`src/rtl/n64_cursor_ctrl_pkg.sv`:
```
// Shared N64 controller definitions: status bit map, axis direction and axis FSM states.
package n64_pkg;
   localparam int B_A      = 29;
   localparam int B_B      = 28;
   localparam int B_Z      = 27;
   localparam int B_START  = 26;
   localparam int B_DUP    = 25;
   localparam int B_DDOWN  = 24;
   localparam int B_DLEFT  = 23;
   localparam int B_DRIGHT = 22;
   localparam int B_L      = 21;
   localparam int B_R      = 20;
   localparam int B_CUP    = 19;
   localparam int B_CRIGHT = 16;
   localparam int B_JX     = 8;
   localparam int B_JY     = 0;

   typedef enum logic [1:0] {DIR_NONE = 2'd0, DIR_NEG = 2'd1, DIR_POS = 2'd2} dir_e;
   typedef enum logic [1:0] {AX_IDLE = 2'd0, AX_HOLD = 2'd1, AX_REPEAT = 2'd2} axis_state_e;

   // {A,B,Z,Start,L,R,CUp,CDown,CLeft,CRight}
   function automatic logic [9:0] btn_vec(input logic [29:0] s);
      return {s[B_A:B_START], s[B_L:B_CRIGHT]};
   endfunction

   // POS when the stick is deflected positive inside the window, NEG for negative.
   function automatic dir_e stick_dir(input logic [7:0] j, input int lo, input int hi);
      int v;
      v = int'($signed(j));
      if (v > lo && v < hi) return DIR_POS;
      if (-v > lo && -v < hi) return DIR_NEG;
      return DIR_NONE;
   endfunction
endpackage

```
`src/rtl/n64_cursor_ctrl_if.sv`:
```
// Cursor front-end bus: controller status and size in, cursor/buttons/stick out.
interface n64_cursor_ctrl_if #(parameter int CW = 4, parameter int SW = 3);
   logic [29:0]   N64Status;
   logic          NewCursor;
   logic [SW-1:0] CursorXWidth;
   logic [SW-1:0] CursorYWidth;
   logic [CW-1:0] CursorX;
   logic [CW-1:0] CursorY;
   logic [9:0]    Buttons;
   logic          Moved;
   logic [7:0]    JoyX;
   logic [7:0]    JoyY;

   modport master (output N64Status, NewCursor, CursorXWidth, CursorYWidth,
                   input  CursorX, CursorY, Buttons, Moved, JoyX, JoyY);
   modport slave  (input  N64Status, NewCursor, CursorXWidth, CursorYWidth,
                   output CursorX, CursorY, Buttons, Moved, JoyX, JoyY);
endinterface

```
`src/rtl/n64_cursor_ctrl_axis_repeat.sv`:
```
// One cursor axis: press/hold-off/auto-repeat FSM plus clamp or wrap stepping.
module n64_axis_repeat import n64_pkg::*; #(
   parameter int CW            = 4,
   parameter int FIRST_DELAY   = 13500000,
   parameter int REPEAT_PERIOD = 3500000,
   parameter int WRAP          = 0
) (
   input  logic          Clock,
   input  logic          Reset,
   input  dir_e          req_i,
   input  logic [CW-1:0] max_i,
   input  logic          new_cursor_i,
   output logic [CW-1:0] coord_o
);
   localparam int TMAX = (FIRST_DELAY > REPEAT_PERIOD) ? FIRST_DELAY : REPEAT_PERIOD;
   localparam int TW   = $clog2(TMAX + 1);
   localparam logic [TW-1:0] T_FIRST = TW'(FIRST_DELAY - 1);
   localparam logic [TW-1:0] T_REP   = TW'(REPEAT_PERIOD - 1);

   axis_state_e   state_q;
   dir_e          dir_q;
   logic [TW-1:0] timer_q;
   logic [CW-1:0] coord_q;

   function automatic logic [CW-1:0] nxt(input dir_e d, input logic [CW-1:0] c,
                                         input logic [CW-1:0] m);
      if (d == DIR_NEG) return (c == '0) ? ((WRAP != 0) ? m : c) : c - CW'(1);
      if (d == DIR_POS) return (c >= m) ? ((WRAP != 0) ? '0 : c) : c + CW'(1);
      return c;
   endfunction

   always_ff @(posedge Clock) begin
      if (Reset || new_cursor_i) begin
         state_q <= AX_IDLE;
         dir_q   <= DIR_NONE;
         timer_q <= '0;
         coord_q <= '0;
      end else begin
         case (state_q)
            AX_HOLD, AX_REPEAT: begin
               if (req_i == DIR_NONE) begin
                  state_q <= AX_IDLE;
                  dir_q   <= DIR_NONE;
               end else if (req_i != dir_q) begin
                  coord_q <= nxt(req_i, coord_q, max_i);
                  timer_q <= T_FIRST;
                  dir_q   <= req_i;
                  state_q <= AX_HOLD;
               end else if (timer_q == '0) begin
                  coord_q <= nxt(dir_q, coord_q, max_i);
                  timer_q <= T_REP;
                  state_q <= AX_REPEAT;
               end else begin
                  timer_q <= timer_q - TW'(1);
               end
            end
            default: begin
               if (req_i != DIR_NONE) begin
                  coord_q <= nxt(req_i, coord_q, max_i);
                  timer_q <= T_FIRST;
                  dir_q   <= req_i;
                  state_q <= AX_HOLD;
               end
            end
         endcase
         // A shrunk cursor overrides any step this cycle.
         if (coord_q > max_i) coord_q <= max_i;
      end
   end

   assign coord_o = coord_q;
endmodule

```
`src/rtl/n64_cursor_ctrl.sv`:
```
// N64 cursor/button front end: registers controller status, decodes per-axis
// requests, runs two auto-repeat axes and emits button edges and Moved.
module n64_cursor_ctrl import n64_pkg::*; #(
   parameter int GRID_W        = 16,
   parameter int GRID_H        = 16,
   parameter int CW            = 4,
   parameter int SW            = 3,
   parameter int FIRST_DELAY   = 13500000,
   parameter int REPEAT_PERIOD = 3500000,
   parameter int JOY_LO        = 32,
   parameter int JOY_HI        = 96,
   parameter int WRAP          = 0
) (
   input logic              Clock,
   input logic              Reset,
   n64_cursor_ctrl_if.slave bus
);
   logic [29:0]   s_q;
   logic [9:0]    bp_q;
   logic [9:0]    btn_q;
   logic          mov_q;
   logic [CW-1:0] xp_q, yp_q;
   logic [CW-1:0] cursor_x, cursor_y;
   logic [CW-1:0] max_x, max_y;
   dir_e          req_x, req_y, sx, sy;

   function automatic logic [CW-1:0] lim(input int grid, input logic [SW-1:0] w);
      int wi;
      wi = (w == '0) ? 1 : int'(w);
      return (wi >= grid) ? '0 : CW'(grid - wi);
   endfunction

   assign max_x = lim(GRID_W, bus.CursorXWidth);
   assign max_y = lim(GRID_H, bus.CursorYWidth);

   // D-pad beats the stick; with both D-pad directions held, NEG is tested first.
   // Stick Y is "up" for positive values, so its sense is swapped.
   always_comb begin
      sx = stick_dir(s_q[B_JX +: 8], JOY_LO, JOY_HI);
      sy = stick_dir(s_q[B_JY +: 8], JOY_LO, JOY_HI);
      req_x = sx;
      if (s_q[B_DLEFT])       req_x = DIR_NEG;
      else if (s_q[B_DRIGHT]) req_x = DIR_POS;
      req_y = (sy == DIR_POS) ? DIR_NEG : (sy == DIR_NEG) ? DIR_POS : DIR_NONE;
      if (s_q[B_DUP])         req_y = DIR_NEG;
      else if (s_q[B_DDOWN])  req_y = DIR_POS;
   end

   n64_axis_repeat #(.CW(CW), .FIRST_DELAY(FIRST_DELAY), .REPEAT_PERIOD(REPEAT_PERIOD),
                     .WRAP(WRAP)) u_ax_x (
      .Clock(Clock), .Reset(Reset), .req_i(req_x), .max_i(max_x),
      .new_cursor_i(bus.NewCursor), .coord_o(cursor_x));

   n64_axis_repeat #(.CW(CW), .FIRST_DELAY(FIRST_DELAY), .REPEAT_PERIOD(REPEAT_PERIOD),
                     .WRAP(WRAP)) u_ax_y (
      .Clock(Clock), .Reset(Reset), .req_i(req_y), .max_i(max_y),
      .new_cursor_i(bus.NewCursor), .coord_o(cursor_y));

   always_ff @(posedge Clock) begin
      if (Reset) begin
         s_q   <= '0;
         bp_q  <= '0;
         btn_q <= '0;
         xp_q  <= '0;
         yp_q  <= '0;
         mov_q <= 1'b0;
      end else begin
         s_q   <= bus.N64Status;
         bp_q  <= btn_vec(s_q);
         btn_q <= btn_vec(s_q) & ~bp_q;
         xp_q  <= cursor_x;
         yp_q  <= cursor_y;
         mov_q <= (cursor_x != xp_q) || (cursor_y != yp_q);
      end
   end

   assign bus.CursorX = cursor_x;
   assign bus.CursorY = cursor_y;
   assign bus.Buttons = btn_q;
   assign bus.Moved   = mov_q;
   assign bus.JoyX    = s_q[B_JX +: 8];
   assign bus.JoyY    = s_q[B_JY +: 8];
endmodule

```
`src/flat_wrapper.sv`:
```
// flat-port wrapper written by rule: the top's interface ports become plain ports
module n64_cursor_ctrl_flat import n64_pkg::*;
#(
   parameter int GRID_W        = 16,
   parameter int GRID_H        = 16,
   parameter int CW            = 4,
   parameter int SW            = 3,
   parameter int FIRST_DELAY   = 13500000,
   parameter int REPEAT_PERIOD = 3500000,
   parameter int JOY_LO        = 32,
   parameter int JOY_HI        = 96,
   parameter int WRAP          = 0
)
  (Clock, Reset, bus_N64Status, bus_NewCursor, bus_CursorXWidth, bus_CursorYWidth, bus_CursorX, bus_CursorY, bus_Buttons, bus_Moved, bus_JoyX, bus_JoyY);
  n64_cursor_ctrl_if #(.CW(CW), .SW(SW)) bus_i ();
  input logic Clock;
  input logic Reset;
  input wire logic [$bits(bus_i.N64Status)-1:0] bus_N64Status;
  input wire logic [$bits(bus_i.NewCursor)-1:0] bus_NewCursor;
  input wire logic [$bits(bus_i.CursorXWidth)-1:0] bus_CursorXWidth;
  input wire logic [$bits(bus_i.CursorYWidth)-1:0] bus_CursorYWidth;
  output wire logic [$bits(bus_i.CursorX)-1:0] bus_CursorX;
  output wire logic [$bits(bus_i.CursorY)-1:0] bus_CursorY;
  output wire logic [$bits(bus_i.Buttons)-1:0] bus_Buttons;
  output wire logic [$bits(bus_i.Moved)-1:0] bus_Moved;
  output wire logic [$bits(bus_i.JoyX)-1:0] bus_JoyX;
  output wire logic [$bits(bus_i.JoyY)-1:0] bus_JoyY;
  assign bus_i.N64Status = bus_N64Status;
  assign bus_i.NewCursor = bus_NewCursor;
  assign bus_i.CursorXWidth = bus_CursorXWidth;
  assign bus_i.CursorYWidth = bus_CursorYWidth;
  assign bus_CursorX = bus_i.CursorX;
  assign bus_CursorY = bus_i.CursorY;
  assign bus_Buttons = bus_i.Buttons;
  assign bus_Moved = bus_i.Moved;
  assign bus_JoyX = bus_i.JoyX;
  assign bus_JoyY = bus_i.JoyY;
  n64_cursor_ctrl #(.GRID_W(GRID_W), .GRID_H(GRID_H), .CW(CW), .SW(SW), .FIRST_DELAY(FIRST_DELAY), .REPEAT_PERIOD(REPEAT_PERIOD), .JOY_LO(JOY_LO), .JOY_HI(JOY_HI), .WRAP(WRAP)) u_core (.Clock(Clock), .Reset(Reset), .bus(bus_i));
endmodule
```
`config.mk`:
```
export PLATFORM = ihp-sg13g2
export DESIGN_NAME = n64_cursor_ctrl_flat
export DESIGN_NICKNAME = d
export VERILOG_FILES = /design/src/rtl/n64_cursor_ctrl_pkg.sv /design/src/rtl/n64_cursor_ctrl_if.sv /design/src/rtl/n64_cursor_ctrl_axis_repeat.sv /design/src/rtl/n64_cursor_ctrl.sv /design/src/flat_wrapper.sv
export SDC_FILE = /design/constraint.sdc
export NUM_CORES = 1
export LEC_CHECK = 0
export BUFFER_PORTS_ARGS = -buffer_cell sg13g2_buf_2
export CAP_MARGIN = 30
export CORE_MARGIN = 20
export CORE_UTILIZATION = 59
export DETAILED_ROUTE_END_ITERATION = 7
export PLACE_DENSITY = 0.79
export SYNTH_ARGS = -nofsm -noshare
export SYNTH_HDL_FRONTEND = slang
export SYNTH_SLANG_ARGS = --single-unit
```
`constraint.sdc`:
```
create_clock -name Clock -period 2.2 [get_ports Clock]
set_input_delay 0.33 -clock Clock [delete_from_list [all_inputs] [get_ports Clock]]
set_output_delay 0.33 -clock Clock [all_outputs]
set_load 0.02 [all_outputs]
```
==> metrics.md, run 1 <==
| Metric | Value |
|---|---|
| Vias in the first global route | `5451` |
| DR WL/cell | `22.0 um` |
| Setup CP Type | `reg2reg` |
| Syn_area_per_cell | `16.1 um2` |
| Die span in x | `181 um` |
| Most used DFF post-synth | `dfrbpq_1` |
| Seq/Total Area, Yosys | `51.7%` |
| Hold slack | `110 ps` |
| Starting DRT DRC Count | `346` |
| Critical path data arrival time | `2220 ps` |
| First-pass iteration count of the detailed router | `5` |
| Worst min path class | `in2reg` |
| GPL Wtd Cong | `0.562` |
| Die H | `181 um` |
| Antenna violations before repair | `0` |
| Lkg Pwr | `392 nW` |
| Clk buf depth | `3` |
| RSZ-0062 raised after global routing | `no` |
| Post-DP HPWL | `15400 um` |
| Final Hold Viols | `0` |
| Post-route ant nets | `0` |
| Post-synthesis mux area share | `1.11%` |
| GRT overflow | `0` |
| Failing checks | `max-fanout violations` |
| Share of cells above drive strength 1 | `14.6%` |
| Row Count | `36` |
| Synthesized cell area | `11600 um2` |
| Clock root cell | `buf_8` |
| Via Count | `5560` |
| Tapcell count | `0` |
| PortBufs | `73` |
| Largest family of logic cells by synthesized area | `simple AND/OR/NAND/NOR gates` |
| Final period util | `90.8%` |
| Slew margin rel. | `83.5%` |
| PD cells | `459 nW/um2` |
| # nets final | `990` |
| Initial Utilization | `61.1%` |
| DRC Markers | `0` |
| XOR/XNOR Fraction of Synth Area | `1.99%` |
| Synth area leader | `dfrbpq_1` |
| # Post-CTS Setup Buffers | `0` |
| # IOs | `74` |
| Ys Warns | `1` |
| Worst reg-to-reg setup slack | `200 ps` |
| Detailed Route WL | `21000 um` |
| Htree depth | `5` |
| Max_cap viols | `0` |
| Compound-gate portion of the synthesized area | `14.3%` |
| Worst-case reg-to-reg path depth | `8` |
| Status | `finished, violations left` |
| Hold Crit Depth | `2` |
| Final Setup Violations | `0` |
| Inserted Diodes | `0` |
| Post-synthesis register bit count | `123` |
| Hold Buf Count CTS | `0` |
| CP Max Fanout | `8` |
| Worst path required time | `2430 ps` |
| Min Clock Period, post-route | `2000 ps` |
| Fill count | `776` |
| Top cells by area, synth | `dfrbpq_1 (52%), nor2b_1 (5.5%), o21ai_1 (5.2%), a21oi_1 (4.6%), buf_1 (3.7%)` |
| Avg Vias per Cell | `5.83` |
| Core region area | `19100 um2` |
| Cts bufs inserted | `49` |
| Max Fclk | `0.501 GHz` |
| Total power | `6.68 mW` |
| Hold wc startpoint | `bus_N64Status[23]` |
| Simple-Gate Fraction of Synth Area | `24.6%` |
| CTS tree | `done` |
| Worst setup EP type | `flop` |
| Worst-path clk slew | `30 ps` |
| Synth top area share | `51.7%` |
| CTS sink count | `123` |
| Commonest cells after routing, fill and taps aside | `dfrbpq_1 (123), tiehi (123), buf_2 (75)` |
| Worst Hold Path EP | `u_core.s_q[23]` |
| Full die area | `32600 um2` |
| Area growth syn-to-layout | `24.9%` |
| Slew Limit Fails | `0` |
| RR Endpoint | `u_core.u_ax_x.coord_o[2]` |
| Global-route wire length before repair | `33900 um` |
| Worst-Skew Late Latency | `370 ps` |
| Reg-to-Reg Start | `u_core.u_ax_x.timer_q[0]` |
| Post-Synthesis Cells | `722` |
| Setup TNS | `0 ps` |
| Yosys cell types | `36` |
| Total global-route track usage | `8.79%` |
| Least-Margin Pin Slew | `413 ps` |
| Max-fanout violation count | `1` |
| Worst Skew | `16.0 ps` |
| Worst setup SP type | `flop` |
| Largest net degree at the start of global routing | `17` |
| Maximum VDD drop | `9.02 mV` |
| CTS resizes | `0` |
-- synthesized netlist by cell type (10+ instances only) --
master / instances
a22oi_1: 12
a21oi_1: 59
nand2b_1: 22
nor4_1: 14
nand2_1: 38
buf_1: 59
and2_1: 24
or3_1: 10
nor2b_1: 71
xor2_1: 12
inv_1: 30
nor2_1: 58
nor3_1: 23
or2_1: 12
a221oi_1: 19
dfrbpq_1: 123
nand3_1: 14
o21ai_1: 67
-- layer usage --
metal / global-route usage [%] / wire length [um] / vias to the layer above
Metal2: 23.9 / 11500 / 2450
Metal3: 12.4 / 8410 / 220
Metal5: 0 / 0 / -
Metal4: 0.219 / 1100 / 0
Metal1: - / - / 2890
-- power breakdown --
group          total (mW)  switching, mW  internal (mW)
Clock                2.99          0.831           2.16
Sequential           3.20         0.0456           3.15
Combinational       0.498          0.298          0.200
Total                6.68           1.18           5.51
-- cell families after synthesis --
family,count (synthesis)
multiplexers,6
AND/OR/NAND/NOR,312
other,1
flip-flops,123
buffers and inverters,98
XOR/XNOR,16
AO/OA/AOI/OAI,166
-- stage by stage --
| stage | cell area, um2 | std cells | worst slack [ps] | util, % |
|---|---|---|---|---|
| 5_1_grt | 14500 | 954 | 39.9 | 76.3 |
| 4_1_cts | 14500 | 954 | 241 | 76.3 |
| 2_1_floorplan | 12500 | 844 | 444 | - |
| 3_3_place_gp | 13000 | 900 | 235 | 68.2 |
| 6_report | 14500 | 954 | 203 | 76.3 |
| 3_5_place_dp | 13000 | 900 | 225 | 68.2 |
-- worst max-delay path, cell delays in order (launching register included) --
cell and delay [ps]:
dfrbpq_1 220, or3_1 220, nor4_2 270, nand3_1 350, nor4_2 240, or3_1 240, a21o_1 150, a21oi_1 60
nor3_1 110
-- how the worst max path moves through the flow --
stage,startpoint,end,slack [ps],cells after the start
floorplan,u_core.u_ax_y.timer_q[0],u_core.u_ax_y.timer_q[22],440,10
global placement,u_core.u_ax_x.timer_q[0],u_core.u_ax_x.coord_o[2],230,8
detailed placement,u_core.u_ax_x.timer_q[0],u_core.u_ax_x.coord_o[2],230,8
CTS,u_core.u_ax_x.timer_q[0],u_core.u_ax_x.coord_o[0],240,8
global route,u_core.u_ax_x.timer_q[0],u_core.u_ax_x.coord_o[0],40,8
finish,u_core.u_ax_x.timer_q[0],u_core.u_ax_x.coord_o[2],200,8
-- sequential cells by signal, summed over array words and instances, names as in the netlist, 4 cells and up --
name	cells
u_core.yp_q	4
u_core.bp_q	10
u_core.u_ax_x.timer_q	24
u_core.s_q	30
u_core.xp_q	4
u_core.u_ax_y.coord_o	4
u_core.u_ax_x.coord_o	4
u_core.u_ax_y.timer_q	24
u_core.bus.Buttons	10
-- final cells by class --
cell class / count / area [um2] / area share, %
clock inverters: 5 / 27.2 / 0.187
repair buffers: 124 / 1040 / 7.12
inverters: 30 / 163 / 1.12
clock buffers: 49 / 1500 / 10.3
flip-flops and latches: 123 / 6030 / 41.4
tie cells: 123 / 893 / 6.14
multi-input cells: 500 / 4900 / 33.7
Note: power is estimated with default switching activity, not from simulation.
==> inputs of run 2 (changes only) <==
Settings changed: CELL_PAD_IN_SITES_DETAIL_PLACEMENT set to 1, CELL_PAD_IN_SITES_GLOBAL_PLACEMENT set to 1, CORE_UTILIZATION 59 to 47.
==> metrics.md, run 2 (synthesized netlist as in run 1, its figures left out) <==
| Metric | Value |
|---|---|
| Status | `finished, violations left` |
| Failing checks | `max-fanout violations` |
| Antenna violations before repair | `0 (unchanged)` |
| Combinational power share | `7.6% (about the same)` |
| Total global-route track usage | `8.41% (-0.38 points)` |
| Top reg by flops | `u_core.s_q` |
| CP Max Fanout | `8 (unchanged)` |
| PD cells | `462 nW/um2 (+0.60%)` |
| Avg Vias per Cell | `5.75 (-1.3%)` |
| Worst-Skew Late Latency | `370 ps (about the same)` |
| Area growth syn-to-layout | `24.8% (about the same)` |
| # IOs | `74 (unchanged)` |
| Worst setup SP type | `flop` |
| GRT overflow | `0 (unchanged)` |
| Cts bufs inserted | `49 (unchanged)` |
| Max Fclk | `0.497 GHz (-0.68%)` |
| Placed Instances | `899 (-0.11%)` |
| DR WL/cell | `25.2 um (+15%)` |
| Detailed Route WL | `24000 um (+14%)` |
| Final period util | `91.4% (+0.62 points)` |
| Post-route ant nets | `0 (unchanged)` |
| Sw power | `1.21 mW (+3.0%)` |
| RSZ-0062 raised after global routing | `no` |
| Layout Cells excl Fill | `953 (-0.10%)` |
| Sw Ratio | `18.0% (+0.43 points)` |
| Slew margin rel. | `85.2% (+1.7 points)` |
| Max reg flops | `30 (unchanged)` |
| # Post-CTS Setup Buffers | `0 (unchanged)` |
| Total power | `6.72 mW (+0.53%)` |
| Max-fanout violation count | `1 (unchanged)` |
| Via Count | `5484 (-1.4%)` |
| Inserted Diodes | `0 (unchanged)` |
| Global-route wire length before repair | `38400 um (+13%)` |
| # nets final | `989 (-0.10%)` |
| Max_cap viols | `0 (unchanged)` |
| Least-Margin Pin Slew | `371 ps (-42.2 ps)` |
| Lkg Pwr | `566 nW (+44%)` |
| Largest net degree at the start of global routing | `17 (unchanged)` |
| Setup TNS | `0 ps (unchanged)` |
| Metal3 routed WL | `9160 um (+8.9%)` |
| Post-DP HPWL | `18300 um (+19%)` |
| CTS tree | `done` |
| Htree depth | `5 (unchanged)` |
| Sequential power share | `47.6% (-0.2 points)` |
| Worst min path class | `in2reg` |
| Worst path required time | `2440 ps (about the same)` |
| Setup CP Type | `reg2reg` |
| Worst Skew | `5.63 ps (-10.4 ps)` |
| Share of cells above drive strength 1 | `14.4% (-0.19 points)` |
| Final Hold Viols | `0 (unchanged)` |
| CTS resizes | `0 (unchanged)` |
| Worst setup EP type | `flop` |
| Final Setup Violations | `0 (unchanged)` |
| Full die area | `39000 um2 (+20%)` |
| Hold Buf Count CTS | `0 (unchanged)` |
| Commonest cells after routing, fill and taps aside | `dfrbpq_1 (123), tiehi (123), buf_2 (73)` |
| CTS sink count | `123 (unchanged)` |
| Cell Int Power | `5.51 mW (about the same)` |
| Metal2 Routed Length | `14400 um (+25%)` |
| Min Clock Period, post-route | `2010 ps (+13.7 ps)` |
| Worst-path clk slew | `20 ps (about the same)` |
| Tapcell count | `0 (unchanged)` |
| Vias in the first global route | `5844 (+7.2%)` |
| Critical path data arrival time | `2250 ps (+30 ps)` |
| Core region area | `23700 um2 (+24%)` |
| Fill count | `1566 (+100%)` |
| Die span in x | `197 um (+9.4%)` |
| PortBufs | `73 (unchanged)` |
| Top layer in use | `Metal4` |
| Initial Utilization | `49.1% (-12 points)` |
| DRC Markers | `0 (unchanged)` |
| Die H | `197 um (+9.4%)` |
| Maximum VDD drop | `5.20 mV (-42%)` |
| Clock root cell | `buf_8` |
| Clock share of power | `44.8% (about the same)` |
| Row Count | `40 (+11%)` |
| Slew Limit Fails | `0 (unchanged)` |
| Largest regs | `u_core.s_q: 30 flops, u_core.u_ax_x.timer_q: 24 flops, u_core.u_ax_y.timer_q: 24 flops` |
| Clk buf depth | `3 (unchanged)` |
| Starting DRT DRC Count | `230 (-34%)` |
| Metal4 wire len | `474 um (-57%)` |
| First-pass iteration count of the detailed router | `4 (-1)` |
| GPL Wtd Cong | `0.568 (+1.2%)` |
==> run 2: cell types whose count changed in the layout (fill, tap and decap cells not counted) <==
| cell | before | now |
|---|---|---|
| buf_1 | 49 | 50 |
| buf_2 | 75 | 73 |
==> run 2: routing by layer <==
layer / up-vias / global-route usage (%)
Metal1: 2899 / -
Metal2: 2485 / 23.3
Metal5: - / 0
Metal3: 100 / 11.6
Metal4: 0 / 0.114
==> run 2: area by class of cell <==
| cell class | instances | area [um2] | area share, % |
|---|---|---|---|
| Sequential cell | 123 | 6030 | 41.5 |
| Clock inverter | 5 | 27.2 | 0.187 |
| Clock buffer | 49 | 1500 | 10.3 |
| Multi-Input combinational cell | 500 | 4900 | 33.7 |
| Timing Repair Buffer | 123 | 1030 | 7.05 |
| Tie cell | 123 | 893 | 6.14 |
| Inverter | 30 | 163 | 1.12 |
==> run 2: power by group through the flow <==
stage                     combinational [mW]  clock [mW]  sequential (mW)
final                                  0.512        3.01             3.20
after global routing                   0.571        3.16             3.20
after CTS                              0.508        3.04             3.20
after detailed placement               0.502           0             3.22
after global placement                 0.480           0             3.21
after floorplan                        0.374           0             3.21
==> run 2: worst max-delay path, cell delays in order, from the launching register on <==
cell and delay, ps:
dfrbpq_1 180, nor4_1 270, a221oi_1 170, o21ai_1 270
mux2_1 280, nor3_1 270, buf_1 250, nand3_1 120
nand2_1 60, a21oi_1 30
==> run 2: final timing paths <==
path	start	endpoint	slack, ps	cells past startpoint
hold reg to reg	u_core.bp_q[3]	u_core.bus.Buttons[3]	220	1
hold / removal	bus_N64Status[29]	u_core.s_q[29]	120	2
setup / recovery	u_core.s_q[10]	u_core.u_ax_x.timer_q[10]	190	9
setup reg to reg	u_core.s_q[10]	u_core.u_ax_x.timer_q[10]	190	9
==> run 2: stage by stage <==
step	hold WS, ps	instance area, um2	utilization [%]	worst slack, ps
4_1_cts	94.1	14500	61.2	146
6_report	116	14500	61.2	189
5_1_grt	93.1	14500	61.2	9.78
2_1_floorplan	214	12500	-	444
3_5_place_dp	221	13000	54.8	200
3_3_place_gp	219	13000	54.8	246
==> inputs of run 3 (changes only) <==
Settings changed: ABC_AREA set to 1, CORE_UTILIZATION 47 to 46.
==> metrics.md, run 3 <==
| Metric | Value |
|---|---|
| Initial Utilization | `47.5% (-1.6 points)` |
| Worst setup SP type | `flop` |
| Final period util | `81.8% (-9.7 points)` |
| Vias in the first global route | `5529 (-5.4%)` |
| # Post-CTS Setup Buffers | `0 (unchanged)` |
| Least-Margin Pin Slew | `278 ps (-93.4 ps)` |
| Tapcell count | `0 (unchanged)` |
| Hold slack | `115 ps (-1.81 ps)` |
| Status | `finished, violations left` |
| Final Hold Viols | `0 (unchanged)` |
| Worst setup EP type | `flop` |
| Metal3 routed WL | `9230 um (+0.72%)` |
| Inserted Diodes | `0 (unchanged)` |
| Total power | `6.76 mW (+0.63%)` |
| Clk buf depth | `3 (unchanged)` |
| First-pass iteration count of the detailed router | `5 (+1)` |
| GPL Wtd Cong | `0.580 (+2.0%)` |
| Die H | `196 um (-0.84%)` |
| Max-fanout violation count | `1 (unchanged)` |
| Row Count | `40 (unchanged)` |
| Critical path data arrival time | `2040 ps (-210 ps)` |
| Largest regs | `u_core.s_q: 30 flops, u_core.u_ax_x.timer_q: 24 flops, u_core.u_ax_y.timer_q: 24 flops` |
| Synth area leader | `dfrbpq_1` |
| Die span in x | `196 um (-0.84%)` |
| Max Fclk | `0.556 GHz (+12%)` |
| CP Max Fanout | `5 (-3)` |
| CTS sink count | `123 (unchanged)` |
| GRT overflow | `0 (unchanged)` |
| Worst min path class | `in2reg` |
| Post-synthesis register bit count | `123 (unchanged)` |
| Largest net degree at the start of global routing | `17 (unchanged)` |
| Worst Skew | `4.28 ps (-1.34 ps)` |
| Area growth syn-to-layout | `26.6%` |
| Syn_area_per_cell | `15.2 um2 (-5.6%)` |
| Global-route wire length before repair | `35800 um (-6.7%)` |
| Antenna violations before repair | `0 (unchanged)` |
| Synthesized cell area | `11200 um2 (-4.2%)` |
| Most used DFF post-synth | `dfrbpq_1` |
| Maximum VDD drop | `7.53 mV (+45%)` |
| Synth top area share | `54.0% (+2.3 points)` |
| Top cells by area, synth | `dfrbpq_1 (54%), nand2_1 (7.7%), a21oi_1 (6.3%), nor2_1 (5.0%), inv_1 (4.1%)` |
| RSZ-0062 raised after global routing | `no` |
| Final core occ | `60.1% (-1.2 points)` |
| Via Count | `5078 (-7.4%)` |
| Worst-path clk slew | `20 ps (about the same)` |
| Core region area | `23500 um2 (-0.92%)` |
| Max_cap viols | `0 (unchanged)` |
| Post-synth top cells | `dfrbpq_1 (123), nand2_1 (119), inv_1 (85)` |
| Cts bufs inserted | `49 (unchanged)` |
| # IOs | `74 (unchanged)` |
| Seq/Total Area, Yosys | `54.0% (+2.3 points)` |
| Clock root cell | `buf_8` |
| Htree depth | `5 (unchanged)` |
| PortBufs | `73 (unchanged)` |
| Worst path required time | `2450 ps (about the same)` |
| Post-route ant nets | `0 (unchanged)` |
| Post-DP HPWL | `16900 um (-7.5%)` |
| Avg Vias per Cell | `5.24 (-9.0%)` |
| Yosys cell types | `31 (-14%)` |
| DRC Markers | `0 (unchanged)` |
| Setup TNS | `0 ps (unchanged)` |
| PD cells | `478 nW/um2 (+3.5%)` |
| Top layer in use | `Metal4` |
| Full die area | `38300 um2 (-1.7%)` |
| CTS tree | `done` |
| Most frequent cell after synthesis | `dfrbpq_1` |
| DR WL/cell | `22.8 um (-9.4%)` |
| Slew margin rel. | `88.9% (+3.7 points)` |
| Max reg flops | `30 (unchanged)` |
| Total global-route track usage | `7.93% (-0.48 points)` |
| Post-Synthesis Cells | `733 (+1.5%)` |
| Ys Warns | `1 (unchanged)` |
| Top reg by flops | `u_core.s_q` |
| Share of cells above drive strength 1 | `15.3% (+0.88 points)` |
| Setup CP Type | `reg2reg` |
| # nets final | `1006 (+1.7%)` |
| Hold Buf Count CTS | `0 (unchanged)` |
| Detailed Route WL | `22200 um (-7.8%)` |
| Metal4 wire len | `244 um (-49%)` |
| Min Clock Period, post-route | `1800 ps (-213 ps)` |
| Final Setup Violations | `0 (unchanged)` |
| Starting DRT DRC Count | `239 (+3.9%)` |
| Lkg Pwr | `565 nW (-0.10%)` |
| Metal2 Routed Length | `12700 um (-12%)` |
| Commonest cells after routing, fill and taps aside | `dfrbpq_1 (123), tiehi (123), nand2_1 (119)` |
| CTS resizes | `0 (unchanged)` |
| Worst-Skew Late Latency | `370 ps (about the same)` |
| Slew Limit Fails | `0 (unchanged)` |
| Failing checks | `max-fanout violations` |
[run 3: cells by family (layout without fill, tap and decap cells)]
| logic type | after synthesis | count (layout) | share of synthesized area (%) |
|---|---|---|---|
| AO/OA/AOI/OAI | 112 | 112 | 9.51 |
| flip-flops | 123 | 123 | 54.0 |
| AND/OR/NAND/NOR | 343 | 343 | 25.6 |
| other | 1 | 123 | 0.0650 |
| buffers and inverters | 125 | 240 | 7.09 |
| XOR/XNOR | 29 | 29 | 3.77 |
[run 3: critical path: stages, from the launching register on]
cell and delay (ps):
dfrbpq_1 210, inv_4 30, nand3b_1 110, nor2_2 90, nand4_1 210, nor2_2 130
nand3_1 150, nor3_2 150, nand3_1 260, nand2_2 140, nand2_2 70, nand2_1 40
nor2b_2 100
[run 3: through the flow]
step | instances | area [um2] | worst slack, ps
floorplan | 855 | 12000 | 790
global placement | 916 | 12600 | 454
detailed placement | 916 | 12600 | 391
CTS | 970 | 14100 | 387
global route | 970 | 14100 | 193
finish | 970 | 14100 | 401
[run 3: final timing paths]
kind,from,end,slack [ps],cells after the start
min,bus_N64Status[19],u_core.s_q[19],110,2
max,u_core.u_ax_x.timer_q[8],u_core.u_ax_x.coord_o[1],400,12
max reg2reg,u_core.u_ax_x.timer_q[8],u_core.u_ax_x.coord_o[1],400,12
min reg2reg,u_core.bp_q[1],u_core.bus.Buttons[1],240,1
[run 3: routing by layer]
metal	up-vias	global-route usage, %
Metal1	2785	-
Metal2	2249	20.5
Metal3	44	12.2
Metal4	0	0
Metal5	-	0
[run 3: area by class of cell]
cell class,instances,area (um2)
Timing Repair Buffer,98,847
Sequential cell,123,6030
Fill cell,1607,9390
Clock buffer,49,1500
Multi-Input combinational cell,484,4340
Tie cell,123,893
Inverter,88,492
Clock inverter,5,27.2
[run 3: power breakdown]
part	total [mW]	switching, mW	internal (mW)
logic	0.544	0.346	0.198
registers	3.22	0.0485	3.17
clock network	3.00	0.841	2.16
total	6.76	1.23	5.52
